--- src/rtl/addsub_pipe.sv ---
// Segmented add/subtract pipeline: SEG_W bits per stage with skew/deskew registers,
// valid/ready handshake with a single global advance enable, registered NZCV flags.
module addsub_pipe #(
  parameter int WIDTH = 32,
  parameter int SEG_W = 8
) (
  input  logic             clk,
  input  logic             rst_n,
  input  logic             in_valid,
  output logic             in_ready,
  input  logic [WIDTH-1:0] a,
  input  logic [WIDTH-1:0] b,
  input  logic [1:0]       op,
  input  logic             cin,
  output logic             out_valid,
  input  logic             out_ready,
  output logic [WIDTH-1:0] result,
  output logic [3:0]       flags
);
  localparam int STAGES = WIDTH / SEG_W;

  logic             w_en;
  logic [WIDTH-1:0] w_ca;
  logic [WIDTH-1:0] w_cb;
  logic             w_c0;

  assign w_en     = !out_valid || out_ready;
  // Held low during reset so nothing is taken while the pipe is being cleared.
  assign in_ready = w_en && rst_n;

  always_comb begin
    w_ca = a;
    w_cb = b;
    w_c0 = 1'b0;
    case (op)
      2'b01:   begin w_cb = ~b; w_c0 = 1'b1; end
      2'b10:   begin w_ca = ~a; w_c0 = 1'b1; end
      2'b11:   w_c0 = cin;
      default: ;
    endcase
  end

  for (genvar gi = 0; gi < STAGES; gi++) begin : g_stage
    logic [WIDTH-1:0] w_a_in;
    logic [WIDTH-1:0] w_b_in;
    logic [WIDTH-1:0] w_sum_in;
    logic             w_c_in;
    logic             w_vld_in;
    logic [SEG_W-1:0] w_lo;
    logic [1:0]       w_hi;
    logic [WIDTH-1:0] w_sum_nx;
    logic [WIDTH-1:0] r_sum;
    logic             r_vld;

    if (gi == 0) begin : g_first
      assign w_a_in   = w_ca;
      assign w_b_in   = w_cb;
      assign w_sum_in = '0;
      assign w_c_in   = w_c0;
      assign w_vld_in = in_valid;
    end else begin : g_mid
      assign w_a_in   = g_stage[gi-1].g_skew.r_a;
      assign w_b_in   = g_stage[gi-1].g_skew.r_b;
      assign w_sum_in = g_stage[gi-1].r_sum;
      assign w_c_in   = g_stage[gi-1].g_skew.r_c;
      assign w_vld_in = g_stage[gi-1].r_vld;
    end

    // Split off the segment MSB so the carry into it is visible for overflow.
    assign w_lo = {1'b0, w_a_in[gi*SEG_W +: SEG_W-1]}
                + {1'b0, w_b_in[gi*SEG_W +: SEG_W-1]}
                + SEG_W'(w_c_in);
    assign w_hi = 2'(w_a_in[gi*SEG_W+SEG_W-1]) + 2'(w_b_in[gi*SEG_W+SEG_W-1])
                + 2'(w_lo[SEG_W-1]);

    always_comb begin
      w_sum_nx = w_sum_in;
      w_sum_nx[gi*SEG_W +: SEG_W] = {w_hi[0], w_lo[SEG_W-2:0]};
    end

    always_ff @(posedge clk) begin
      if (!rst_n) begin
        r_vld <= 1'b0;
        r_sum <= '0;
      end else if (w_en) begin
        r_vld <= w_vld_in;
        r_sum <= w_sum_nx;
      end
    end

    if (gi < STAGES - 1) begin : g_skew
      logic [WIDTH-1:0] r_a;
      logic [WIDTH-1:0] r_b;
      logic             r_c;

      always_ff @(posedge clk) begin
        if (!rst_n) begin
          r_a <= '0;
          r_b <= '0;
          r_c <= 1'b0;
        end else if (w_en) begin
          r_a <= w_a_in;
          r_b <= w_b_in;
          r_c <= w_hi[1];
        end
      end
    end else begin : g_last
      logic [3:0] r_flags;

      always_ff @(posedge clk) begin
        if (!rst_n) begin
          r_flags <= '0;
        end else if (w_en) begin
          r_flags <= {w_sum_nx[WIDTH-1], (w_sum_nx == '0), w_hi[1], w_hi[1] ^ w_lo[SEG_W-1]};
        end
      end
    end
  end

  assign out_valid = g_stage[STAGES-1].r_vld;
  assign result    = g_stage[STAGES-1].r_sum;
  assign flags     = g_stage[STAGES-1].g_last.r_flags;

endmodule

--- config.mk ---
export PLATFORM = asap7
export DESIGN_NAME = addsub_pipe
export DESIGN_NICKNAME = d
export VERILOG_FILES = /design/src/rtl/addsub_pipe.sv
export SDC_FILE = /design/constraint.sdc
export NUM_CORES = 1
export LEC_CHECK = 0
export ABC_AREA = 1
export BUFFER_PORTS_ARGS = -buffer_cell BUFx2_ASAP7_75t_R
export CELL_PAD_IN_SITES_DETAIL_PLACEMENT = 2
export CELL_PAD_IN_SITES_GLOBAL_PLACEMENT = 2
export CORE_MARGIN = 1.2
export CORE_UTILIZATION = 36
export CORNER = BC
export CTS_BUF_LIST = BUFx4_ASAP7_75t_R BUFx8_ASAP7_75t_R BUFx16f_ASAP7_75t_R
export DETAILED_ROUTE_END_ITERATION = 16
export GPL_TIMING_DRIVEN = 0
export PLACE_DENSITY = 0.8
export SYNTH_ARGS = -nofsm -noshare
export SYNTH_HDL_FRONTEND = slang
export SYNTH_SLANG_ARGS = --single-unit
--- constraint.sdc ---
# times in ps, capacitances in fF
create_clock -name clk -period 300 [get_ports clk]
set_clock_uncertainty 5 [all_clocks]
set_input_delay 45 -clock clk [delete_from_list [all_inputs] [get_ports clk]]
set_output_delay 45 -clock clk [all_outputs]
set_load 2 [all_outputs]
* Word level (Yosys, flattened, before mapping)
Index checks and enable logic that the tools add are counted.
** Word-level totals
- Register bits :: 283
- Input bits :: 71
- Output and inout bits :: 38
- Word-level logic and storage cells :: 48
** Operators by class
- Add/sub/neg operators :: 16
- Equal/unequal tests :: 3
- Muxes and demuxes :: 3
- Bitwise gates (word level) :: 3
- Reductions and logical operators :: 5
** Operators by type and width (count)
- 32-bit 2-to-1 mux :: 2
- 32-bit NOT :: 2
- 7-bit by 7-bit adder with 8-bit output :: 4
- 8-bit by 1-bit adder with 8-bit output :: 4
- 32-bit zero test :: 1
- 1-bit by 1-bit adder with 2-bit output :: 4
- 2-bit by 1-bit adder with 2-bit output :: 4
- 2-bit equality test, second input constant :: 2
- 2-bit by 1-bit equality test with 1-bit output, second input constant :: 1
- 1-bit one-hot mux with 2 select lines :: 1
- 2-bit OR reduction :: 1
- 1-bit logical AND :: 1
- 1-bit zero test :: 1
- 1-bit logical OR :: 1
- 1-bit bitwise XOR :: 1

* Logic depth before layout (Yosys ltp)
Gate-level depths: netlist of the first run.
- Word-level depth :: 5
- Depth in mapped cells :: 19

* Worst setup path after synthesis of the first run
Ideal clock, no wire load.
- Kind :: input-to-reg
- Start :: input op[1]
- End :: register g_stage[0].r_sum[7]
- Data arrival time :: 300.4 ps
- Slack :: -20.6 ps
- Cell stages on the path :: 14
- Path buffers :: 3
- Cell sequence :: BUFx6f -> INVx6 -> NAND2x2 -> BUFx3 -> BUFx2 -> XNOR2x2 -> FAx1 -> AO21x1 -> AOI21x1 -> AOI21x1 -> NOR2x1 -> OAI21x1 -> FAx1 -> OA211x2
** Between the ends
- Longest elaborated chain between the ends :: 5
** RTL lines
- from (decl) :: RTL line 13 : input logic [1:0] op,
- 2-bit equality test or 2-bit by 1-bit equality test with 1-bit output (tied branches) :: RTL line 35 : case (op)
- 32-bit 2-to-1 mux or 2-bit OR reduction (tied branches)
- 7-bit by 7-bit adder with 8-bit output or 1-bit one-hot mux with 2 select lines (tied branches) :: RTL line 71, 35
- 8-bit by 1-bit adder with 8-bit output :: RTL line 72 : + SEG_W'(w_c_in);
- 2-bit by 1-bit adder with 2-bit output (*) :: RTL line 74 : + 2'(w_lo[SEG_W-1]);
- via g_stage[0].w_hi[0] :: RTL line 50 : logic [1:0] w_hi;
- to (signal assigned) :: RTL line 87 : r_sum <= w_sum_nx;
- to (decl) :: RTL line 52 : logic [WIDTH-1:0] r_sum;
The timed path passes the listed nets; every way through them passes the cells marked *.
A chain may end at the register's enable or synchronous reset.

* Final worst setup path of the first run
- Start :: register g_stage[2].g_skew.r_b[24]
- End :: register g_stage[3].g_last.r_flags[2] (netlist: flags[2])
** Between the ends
- Longest elaborated chain between the ends :: 4
** RTL lines
- from (decl) :: RTL line 93 : logic [WIDTH-1:0] r_b;
- from (signal assigned) :: RTL line 103 : r_b <= w_b_in;
- 7-bit by 7-bit adder with 8-bit output (*) :: RTL line 71 : + {1'b0, w_b_in[gi*SEG_W +: SEG_W-1]}
- 8-bit by 1-bit adder with 8-bit output (*) :: RTL line 72
- 2-bit by 1-bit adder with 2-bit output :: RTL line 74
- 32-bit zero test (*) :: RTL line 114 : r_flags <= {w_sum_nx[WIDTH-1], (w_sum_nx == '0), w_hi[1], w_hi[1] ^ w_lo[SEG_W-1]};
- to (signal assigned) :: RTL line 114
- to (decl) :: RTL line 108 : logic [3:0] r_flags;
Every way passes the cells marked *; elsewhere a longest branch is shown, timed or not.

==> out/metrics.csv, run 1 <==
metric,value,unit
vias in the first global route,8959,
Crit Path Max Fanout,3,
CP Class,reg2reg,
Ant. Diodes,0,
fin area,160.0,um2
post-synthesis sequential area ratio,0.4103,
ratio of cells with drive above 1 in the final layout,0.4197,
Slew Limit Fails,0,
failing checks,negative setup slack,
Rows,70,
io pins,109,
full die area,464.9,um2
gr usage total,0.08637,
"most common cell after layout, fill and taps aside",BUFx2,
relative slew slack,0.7387,
Synth Area per Inst,0.1389,um2
unrepaired setup endpoints after global routing,true,
Num Clock Sinks,186,
drt total wl,3223,um
Worst path slowest cell,DFFHQNx1,
worst path bufs/invs,4,
Starting Density,0.3659,
total grt overflow,0,
Synth top area share,0.4103,
CTS Buffer Depth,2,
synth unique cells,29,
"commonest cells after routing, fill and taps aside","264 x BUFx2, 186 x DFFHQNx1, 156 x AOI21x1",
# nets final,1264,
Mapped Area,132.2,um2
dpl cell area,144.2,um2
DR pass1 iterations,3,
DP HPWL,2382,um
"FF+latch count, synth",186,
CP startpoint kind,flop,
dpl ws,-61.73,ps
final core utilization,0.4429,
Final GP Congestion,0.5454,
DR iter-0 viols,156,
FILL cells,2187,
VDD IR max,6.549,mV
syn nets,1040,
Routed wire per std cell,2.425,um
"delay-heaviest family, CP",simple AND/OR/NAND/NOR gates,
Via Count,8924,
Mapped Cells,952,
# setup viols final,1,
min Tclk post-route,334.8,ps
number of H-tree levels,4,
Critical Path AT,403,ps
"area leader, netlist",DFFHQNx1,
DRT antenna net count,0,
setup ws final,-34.76,ps
Static Leakage,99.60,nW
vias per cell,6.715,
Slowest Stage Delay on Critical Path,43,ps
P per Cell Area,17320,nW/um2
final worst-path cycle share,1.116,
Worst Tran Pin Value,83.60,ps
max_cap viols,0,
required time worst endpoint,369,ps
Hold WS,1.044,ps
main area contributors after synthesis,"DFFHQNx1 41%, AOI21x1 14%, AO21x1 10%",
largest net degree at the start of global routing,18,
core area,361.3,um2
TritonCTS clock tree,built,
Max Freq,2987,MHz
Port Buffers,106,
Area Overhead vs Synth,21.05,%
status,"complete, but fails checks",
worst path cell trace,INVx2 > FAx1 > OAI22x1 > OAI21x1 > NOR2x1 > OAI21x1 > INVx1 > OAI21x1 > INVx1 > FAx1 > BUFx3 > NAND2x1 > NOR2x1 > NAND2x1 > NOR3x1 > NAND3x1 > NOR2x1 > NAND3x1 > AOI21x1,
final hold violation count,0,
Hold WC Path Type,in2reg,
Critical Path Sink Type,flop,
first-pass GRT wire length,4985,um
final setup TNS,-34.76,ps
asr flop ratio synth,0,
Worst-path clk slew,14,ps
TritonCTS Buffers,17,
"Primary FF master, synth",DFFHQNx1,
root buffer cell,BUFx4,
Synth Warn #,1,
Die Ht,21.56,um
DIE WIDTH,21.56,um
worst-skew pair later-pin latency,84,ps
drt drc,0,
==> worst paths after layout <==
check,start,end,slack (ps),depth (start not counted)
max,g_stage[2].g_skew.r_b[24],flags[2],-35,19
min,a[16],g_stage[0].g_skew.r_a[16],1,5
max reg2reg,g_stage[2].g_skew.r_b[24],flags[2],-35,19
min reg2reg,g_stage[1].r_sum[7],g_stage[1].r_sum[7],31,1
==> cells by family (layout without fill, tap and decap cells) <==
| kind of cell | count (synthesis) | after routing | share of synthesized area |
|---|---|---|---|
| fa+ha+maj | 23 | 23 | 0.03220 |
| compound gates | 393 | 393 | 0.3069 |
| flops | 186 | 186 | 0.4103 |
| simple gates | 97 | 97 | 0.07103 |
| buf+inv | 165 | 402 | 0.07268 |
| xor+xnor | 88 | 88 | 0.1069 |
==> report_power, final <==
group | total, mW | leakage, nW | internal [mW] | switching, mW
Sequential | 1.13 | 30.1 | 1.06 | 0.0718
Clock | 1.13 | 7.71 | 0.696 | 0.436
Combinational | 0.509 | 61.8 | 0.271 | 0.238
Total | 2.77 | 99.6 | 2.03 | 0.746
==> metal layers <==
layer	global-route usage	share of wire	wire [um]	vias up
M4	0.01983	0.059	191	78
M7	0	0	0	-
M6	0	0	0	0
M1	-	-	-	3544
M5	0.01965	0.025	80	0
M2	0.1995	0.41	1336	4981
M3	0.1793	0.50	1615	321
==> cells in the mapped netlist (3+ instances only) <==
library cell	n
AND2x2	13
AND3x1	3
AO21x1	153
AOI21x1	156
BUFx2	66
DFFHQNx1	186
FAx1	17
INVx1	93
MAJx2	6
NAND2x1	36
NAND2x2	4
NAND3x1	6
NOR2x1	20
NOR3x1	3
OA211x2	8
OA21x2	61
OAI21x1	12
OR2x2	8
OR3x1	3
XNOR2x2	15
XOR2x2	72
==> tightest hold or removal path: stages <==
cell and delay [ps]:
BUFx2 10, BUFx2 11, BUFx2 12, XOR2x2 17, AOI21x1 6
==> state kept, by name, indices dropped and copies added (netlist names) <==
| register | flops |
|---|---|
| g_stage.g_skew.r_a | 48 |
| g_stage.r_vld | 3 |
| g_stage.g_skew.r_b | 48 |
| g_stage.r_sum | 48 |
| result | 31 |
| g_stage.g_skew.r_c | 3 |
| flags | 4 |
| out_valid | 1 |
==> stage by stage <==
stage	total power, mW	instances
2_1_floorplan	1.548	952
3_3_place_gp	1.633	1198
3_5_place_dp	1.640	1198
4_1_cts	2.781	1326
5_1_grt	2.841	1329
6_report	2.772	1329
==> final cells by class <==
type	count	area (um2)	area share
Multi-Input combinational cell	601	68.35	0.4271
Sequential cell	186	54.24	0.3389
Timing Repair Buffer	205	15.02	0.09384
Clock buffer	22	6.838	0.04273
Buffer	70	5.511	0.03444
Inverter	95	4.359	0.02724
Tap cell	140	4.082	0.02551
Clock inverter	10	1.633	0.01020
==> timing repair <==
| item | in CTS | in global routing |
|---|---|---|
| hold buffers | 92 | 2 |
| setup buffers | 4 | 1 |
| endpoints found under the setup margin | 2 | 1 |
| resized for setup | 2 | 0 |
| hold endpoints to repair | 49 | 2 |
| pin swaps | 5 | 5 |
Note: power is estimated with default switching activity, not from simulation.
==> run 2: changes to the inputs <==
SETUP_SLACK_MARGIN = 40.0   (was unset)
==> out/metrics.csv, run 2 (synthesized netlist as in run 1, its figures left out) <==
metric,value,unit
status,"complete, but fails checks",
failing checks,negative setup slack,
TritonCTS clock tree,built,
full die area,464.9,um2
DR iter-0 viols,134,
max_cap viols,0,
Hold Crit Depth,5,
total grt overflow,0,
VDD IR max,6.556,mV
final hold violation count,0,
final worst-path cycle share,1.101,
required time worst endpoint,368,ps
DR pass1 iterations,4,
HP Start,b[29],
Area Overhead vs Synth,21.18,%
Ant. Diodes,0,
flop2flop setup slack,-30,ps
Worst Tran Pin Value,85.00,ps
Die Ht,21.56,um
first-pass GRT wire length,4935,um
Slew Limit Fails,0,
worst-skew pair later-pin latency,84,ps
drt drc,0,
drt total wl,3223,um
Max Freq,3028,MHz
Routed wire per std cell,2.414,um
reg2reg path depth,19,
largest net degree at the start of global routing,17,
# nets final,1271,
gr usage total,0.08571,
DIE WIDTH,21.56,um
"commonest cells after routing, fill and taps aside","262 x BUFx2, 186 x DFFHQNx1, 156 x AOI21x1",
vias per cell,6.698,
"most common cell after layout, fill and taps aside",BUFx2,
Critical Path AT,398,ps
CTS Buffer Depth,2,
final setup TNS,-30.24,ps
Slowest Stage Delay on Critical Path,42,ps
CP startpoint kind,flop,
Final GP Congestion,0.5432,
Static Leakage,100.9,nW
Critical Path Sink Type,flop,
vias in the first global route,8994,
min Tclk post-route,330.2,ps
setup ws final,-30.24,ps
reg2reg start,g_stage[2].g_skew.r_b[24],
unrepaired setup endpoints after global routing,true,
Worst-path clk slew,13,ps
worst path cell trace,INVx2 > FAx1 > OAI22x1 > OAI21x1 > NOR2x1 > OAI21x1 > INVx1 > OAI21x1 > INVx2 > FAx1 > BUFx3 > NAND2x1 > NOR2x1 > NAND2x1 > NOR3x1 > NAND3x1 > NOR2x1 > NAND3x1 > AOI21x1,
Crit Path Max Fanout,3,
end point of the worst hold path,g_stage[0].g_skew.r_b[29],
Hold WC Path Type,in2reg,
ratio of cells with drive above 1 in the final layout,0.4234,
Via Count,8942,
Num Clock Sinks,186,
core area,361.3,um2
Port Buffers,106,
relative slew slack,0.7344,
# setup viols final,1,
Regs by FF count,"g_stage.g_skew.r_a: 48 flops, g_stage.g_skew.r_b: 48 flops, g_stage.r_sum: 48 flops",
CP Class,reg2reg,
DRT antenna net count,0,
Rows,70,
number of H-tree levels,4,
DP HPWL,2410,um
P per Cell Area,16930,nW/um2
R2R Path End,flags[2],
TritonCTS Buffers,17,
dpl ws,-64.37,ps
io pins,109,
root buffer cell,BUFx4,
Worst path slowest cell,DFFHQNx1,
Starting Density,0.3659,
run 2: final cells by class:
class | instances | area [um2]
clock inverters | 10 | 1.108
repair buffers | 212 | 15.66
fillers | 2205 | 201.1
flip-flops and latches | 186 | 54.24
clock buffers | 21 | 6.371
inverters | 95 | 4.374
well taps | 140 | 4.082
multi-input cells | 601 | 68.35
plain buffers | 70 | 6.007
run 2: critical path: cells and delay by family (launching register included):
family | cells | cell delay [ps]
AOI/OAI and AO/OA | 5 | 67
and+or+nand+nor | 8 | 93
buffers and inverters | 4 | 45
DFF | 1 | 42
adders and majority gates | 2 | 65
run 2: worst max-delay path by stage:
stage	end	start	slack, ps
detailed placement	flags[2]	g_stage[2].g_skew.r_b[24]	-64
floorplan	flags[2]	g_stage[2].g_skew.r_a[24]	-20
global route	flags[2]	g_stage[2].g_skew.r_b[24]	-42
CTS	flags[2]	g_stage[2].g_skew.r_b[24]	-31
global placement	flags[2]	g_stage[2].g_skew.r_b[24]	-57
finish	flags[2]	g_stage[2].g_skew.r_b[24]	-30
run 2: what timing repair did:
action                                 in CTS  in global routing
pin swaps                                   7                  7
resized for setup                           2                  1
setup endpoints to repair                   4                  4
setup buffers                               9                  5
hold buffers                               92                  0
endpoints found under the hold margin      49                  0
run 2: report_power, final:
group          internal (mW)  switching [mW]  leakage [nW]
Combinational          0.275           0.240          63.7
Clock                  0.648           0.419          7.11
Sequential              1.06          0.0710          30.1
run 2: through the flow:
| step | area [um2] | total power, mW | utilization | cells | hold WS [ps] |
|---|---|---|---|---|---|
| finish | 160.2 | 2.711 | 0.4434 | 1335 | 4.234 |
| global route | 160.2 | 2.776 | 0.4434 | 1335 | 1.894 |
| CTS | 159.7 | 2.720 | 0.4421 | 1330 | 2.242 |
| detailed placement | 144.7 | 1.644 | 0.4006 | 1198 | 30.60 |
| global placement | 144.7 | 1.636 | 0.4006 | 1198 | 30.11 |
| floorplan | 132.9 | 1.550 | - | 952 | 29.31 |
run 2: layer usage:
layer  up-vias  wire, um  GRT usage
M4          69       186    0.02109
M3         298      1620     0.1800
M6           0         0          0
M1        3555         -          -
M2        5020      1351     0.1961
M7           -         0          0
M5           0        64    0.01730
==> run 3: changes to the inputs <==
--- a/config.mk
+++ b/config.mk
@@ -19,2 +19,3 @@
 export SETUP_SLACK_MARGIN = 40.0
+export SLEW_MARGIN = 20
 export SYNTH_ARGS = -nofsm -noshare
==> constraint.sdc (replaced) <==
# times in ps, capacitances in fF
create_clock -name clk -period 300 [get_ports clk]
set_clock_uncertainty 5 [all_clocks]
set_input_delay 60 -clock clk [delete_from_list [all_inputs] [get_ports clk]]
set_output_delay 60 -clock clk [all_outputs]
set_load 2 [all_outputs]
==> out/metrics.csv, run 3 (synthesized netlist as in run 1, its figures left out) <==
metric,value,unit
drt drc,0,
P per Cell Area,16900,nW/um2
Starting Density,0.3659,
first-pass GRT wire length,4716,um
DRT antenna net count,0,
VDD IR max,6.454,mV
Finished Layout Cells,1297,
flop2flop setup slack,-30,ps
Rows,70,
Critical Path AT,398,ps
# nets final,1232,
Num Clock Sinks,186,
drt total wl,3041,um
Hold WS,2.772,ps
CTS Buffer Depth,2,
Critical Path Sink Type,flop,
Regs by FF count,"g_stage.g_skew.r_a: 48 flops, g_stage.g_skew.r_b: 48 flops, g_stage.r_sum: 48 flops",
Routed wire per std cell,2.345,um
multi-input combinational cell area,68.35,um2
TritonCTS Buffers,17,
Via Count,8639,
io pins,109,
Crit Path Max Fanout,3,
vias per cell,6.661,
worst-skew pair later-pin latency,82,ps
Area Overhead vs Synth,18.93,%
Worst-path clk slew,12,ps
Slew Limit Fails,0,
final worst-path cycle share,1.099,
"delay-heaviest family, CP",simple AND/OR/NAND/NOR gates,
reg2reg path depth,19,
failing checks,negative setup slack,
vias in the first global route,8707,
R2R Path End,flags[2],
Port Buffers,106,
Worst Tran Pin Value,82.85,ps
Static Leakage,98.98,nW
HP Start,in_valid,
Hold Crit Depth,3,
core area,361.3,um2
root buffer cell,BUFx4,
FILL cells,2166,
largest net degree at the start of global routing,17,
Hold WC Path Type,in2reg,
setup ws final,-29.79,ps
Slowest Stage Delay on Critical Path,42,ps
unrepaired setup endpoints after global routing,true,
end point of the worst hold path,g_stage[0].r_vld,
TritonCTS clock tree,built,
"commonest cells after routing, fill and taps aside","212 x BUFx2, 186 x DFFHQNx1, 156 x AOI21x1",
min Tclk post-route,329.8,ps
status,"complete, but fails checks",
"most common cell after layout, fill and taps aside",BUFx2,
CP Class,reg2reg,
reg2reg start,g_stage[2].g_skew.r_b[24],
area occupied by registers,54.24,um2
full die area,464.9,um2
Max Freq,3032,MHz
DR iter-0 viols,166,
worst path cell trace,INVx2 > FAx1 > OAI22x1 > OAI21x1 > NOR2x1 > OAI21x1 > INVx1 > OAI21x1 > INVx2 > FAx1 > BUFx3 > NAND2x1 > NOR2x1 > NAND2x1 > NOR3x1 > NAND3x1 > NOR2x1 > NAND3x1 > AOI21x1,
"Power, Total",2.657,mW
DR pass1 iterations,4,
CP startpoint kind,flop,
ratio of cells with drive above 1 in the final layout,0.4045,
required time worst endpoint,368,ps
number of H-tree levels,4,
relative slew slack,0.7411,
# setup viols final,1,
final core utilization,0.4351,
Worst path slowest cell,DFFHQNx1,
DIE WIDTH,21.56,um
Die Ht,21.56,um
final hold violation count,0,
DP HPWL,2405,um
placed cells,1198,
Ant. Diodes,0,
dpl cell area,144.7,um2
Final GP Congestion,0.5496,
gr usage total,0.08152,
worst path bufs/invs,4,
total grt overflow,0,
max_cap viols,0,
fin area,157.2,um2
run 3: routing by layer:
metal	GRT usage	wire, um	up-vias
M3	0.1663	1495	247
M6	0	0	0
M4	0.01882	162	67
M1	-	-	3478
M7	0	0	-
M2	0.1934	1319	4847
M5	0.01668	63	0
run 3: repair_timing:
item / 4_1_cts / 5_1_grt
hold endpoints to repair: 42 / 0
resized for setup: 1 / 3
setup buffers: 9 / 16
endpoints found under the setup margin: 6 / 6
hold buffers: 42 / 0
gates cloned: 0 / 0
pin swaps: 8 / 17
run 3: per-stage QoR:
stage	setup TNS, ps	setup WS (ps)
finish	-29.79	-29.79
floorplan	-39.92	-19.70
detailed placement	-186.6	-59.57
CTS	-34.38	-34.38
global placement	-174.9	-57.66
global route	-44.35	-44.35
run 3: cell type report:
class	count	area share
multi-input combinational	601	0.4348
sequential	186	0.3450
timing repair buffer	173	0.08254
buffer	70	0.03821
clock buffer	20	0.03756
inverter	95	0.02801
tap	140	0.02597
clock inverter	12	0.007976
run 3: worst max path at each step:
stage	cells after the start	startpoint	endpoint
4_1_cts	19	g_stage[2].g_skew.r_b[24]	flags[2]
3_5_place_dp	18	g_stage[2].g_skew.r_a[24]	flags[2]
6_report	19	g_stage[2].g_skew.r_b[24]	flags[2]
2_1_floorplan	18	g_stage[2].g_skew.r_a[24]	flags[2]
3_3_place_gp	18	g_stage[2].g_skew.r_b[24]	flags[2]
5_1_grt	19	g_stage[2].g_skew.r_b[24]	flags[2]
run 3: power breakdown:
part	switching (mW)	total, mW	internal (mW)
Sequential	0.0708	1.13	1.06
Combinational	0.235	0.505	0.270
Clock	0.416	1.02	0.606
run 3: tightest hold or removal path: stages:
cell and delay, ps:
BUFx2 10, BUFx2 12, OA21x2 16
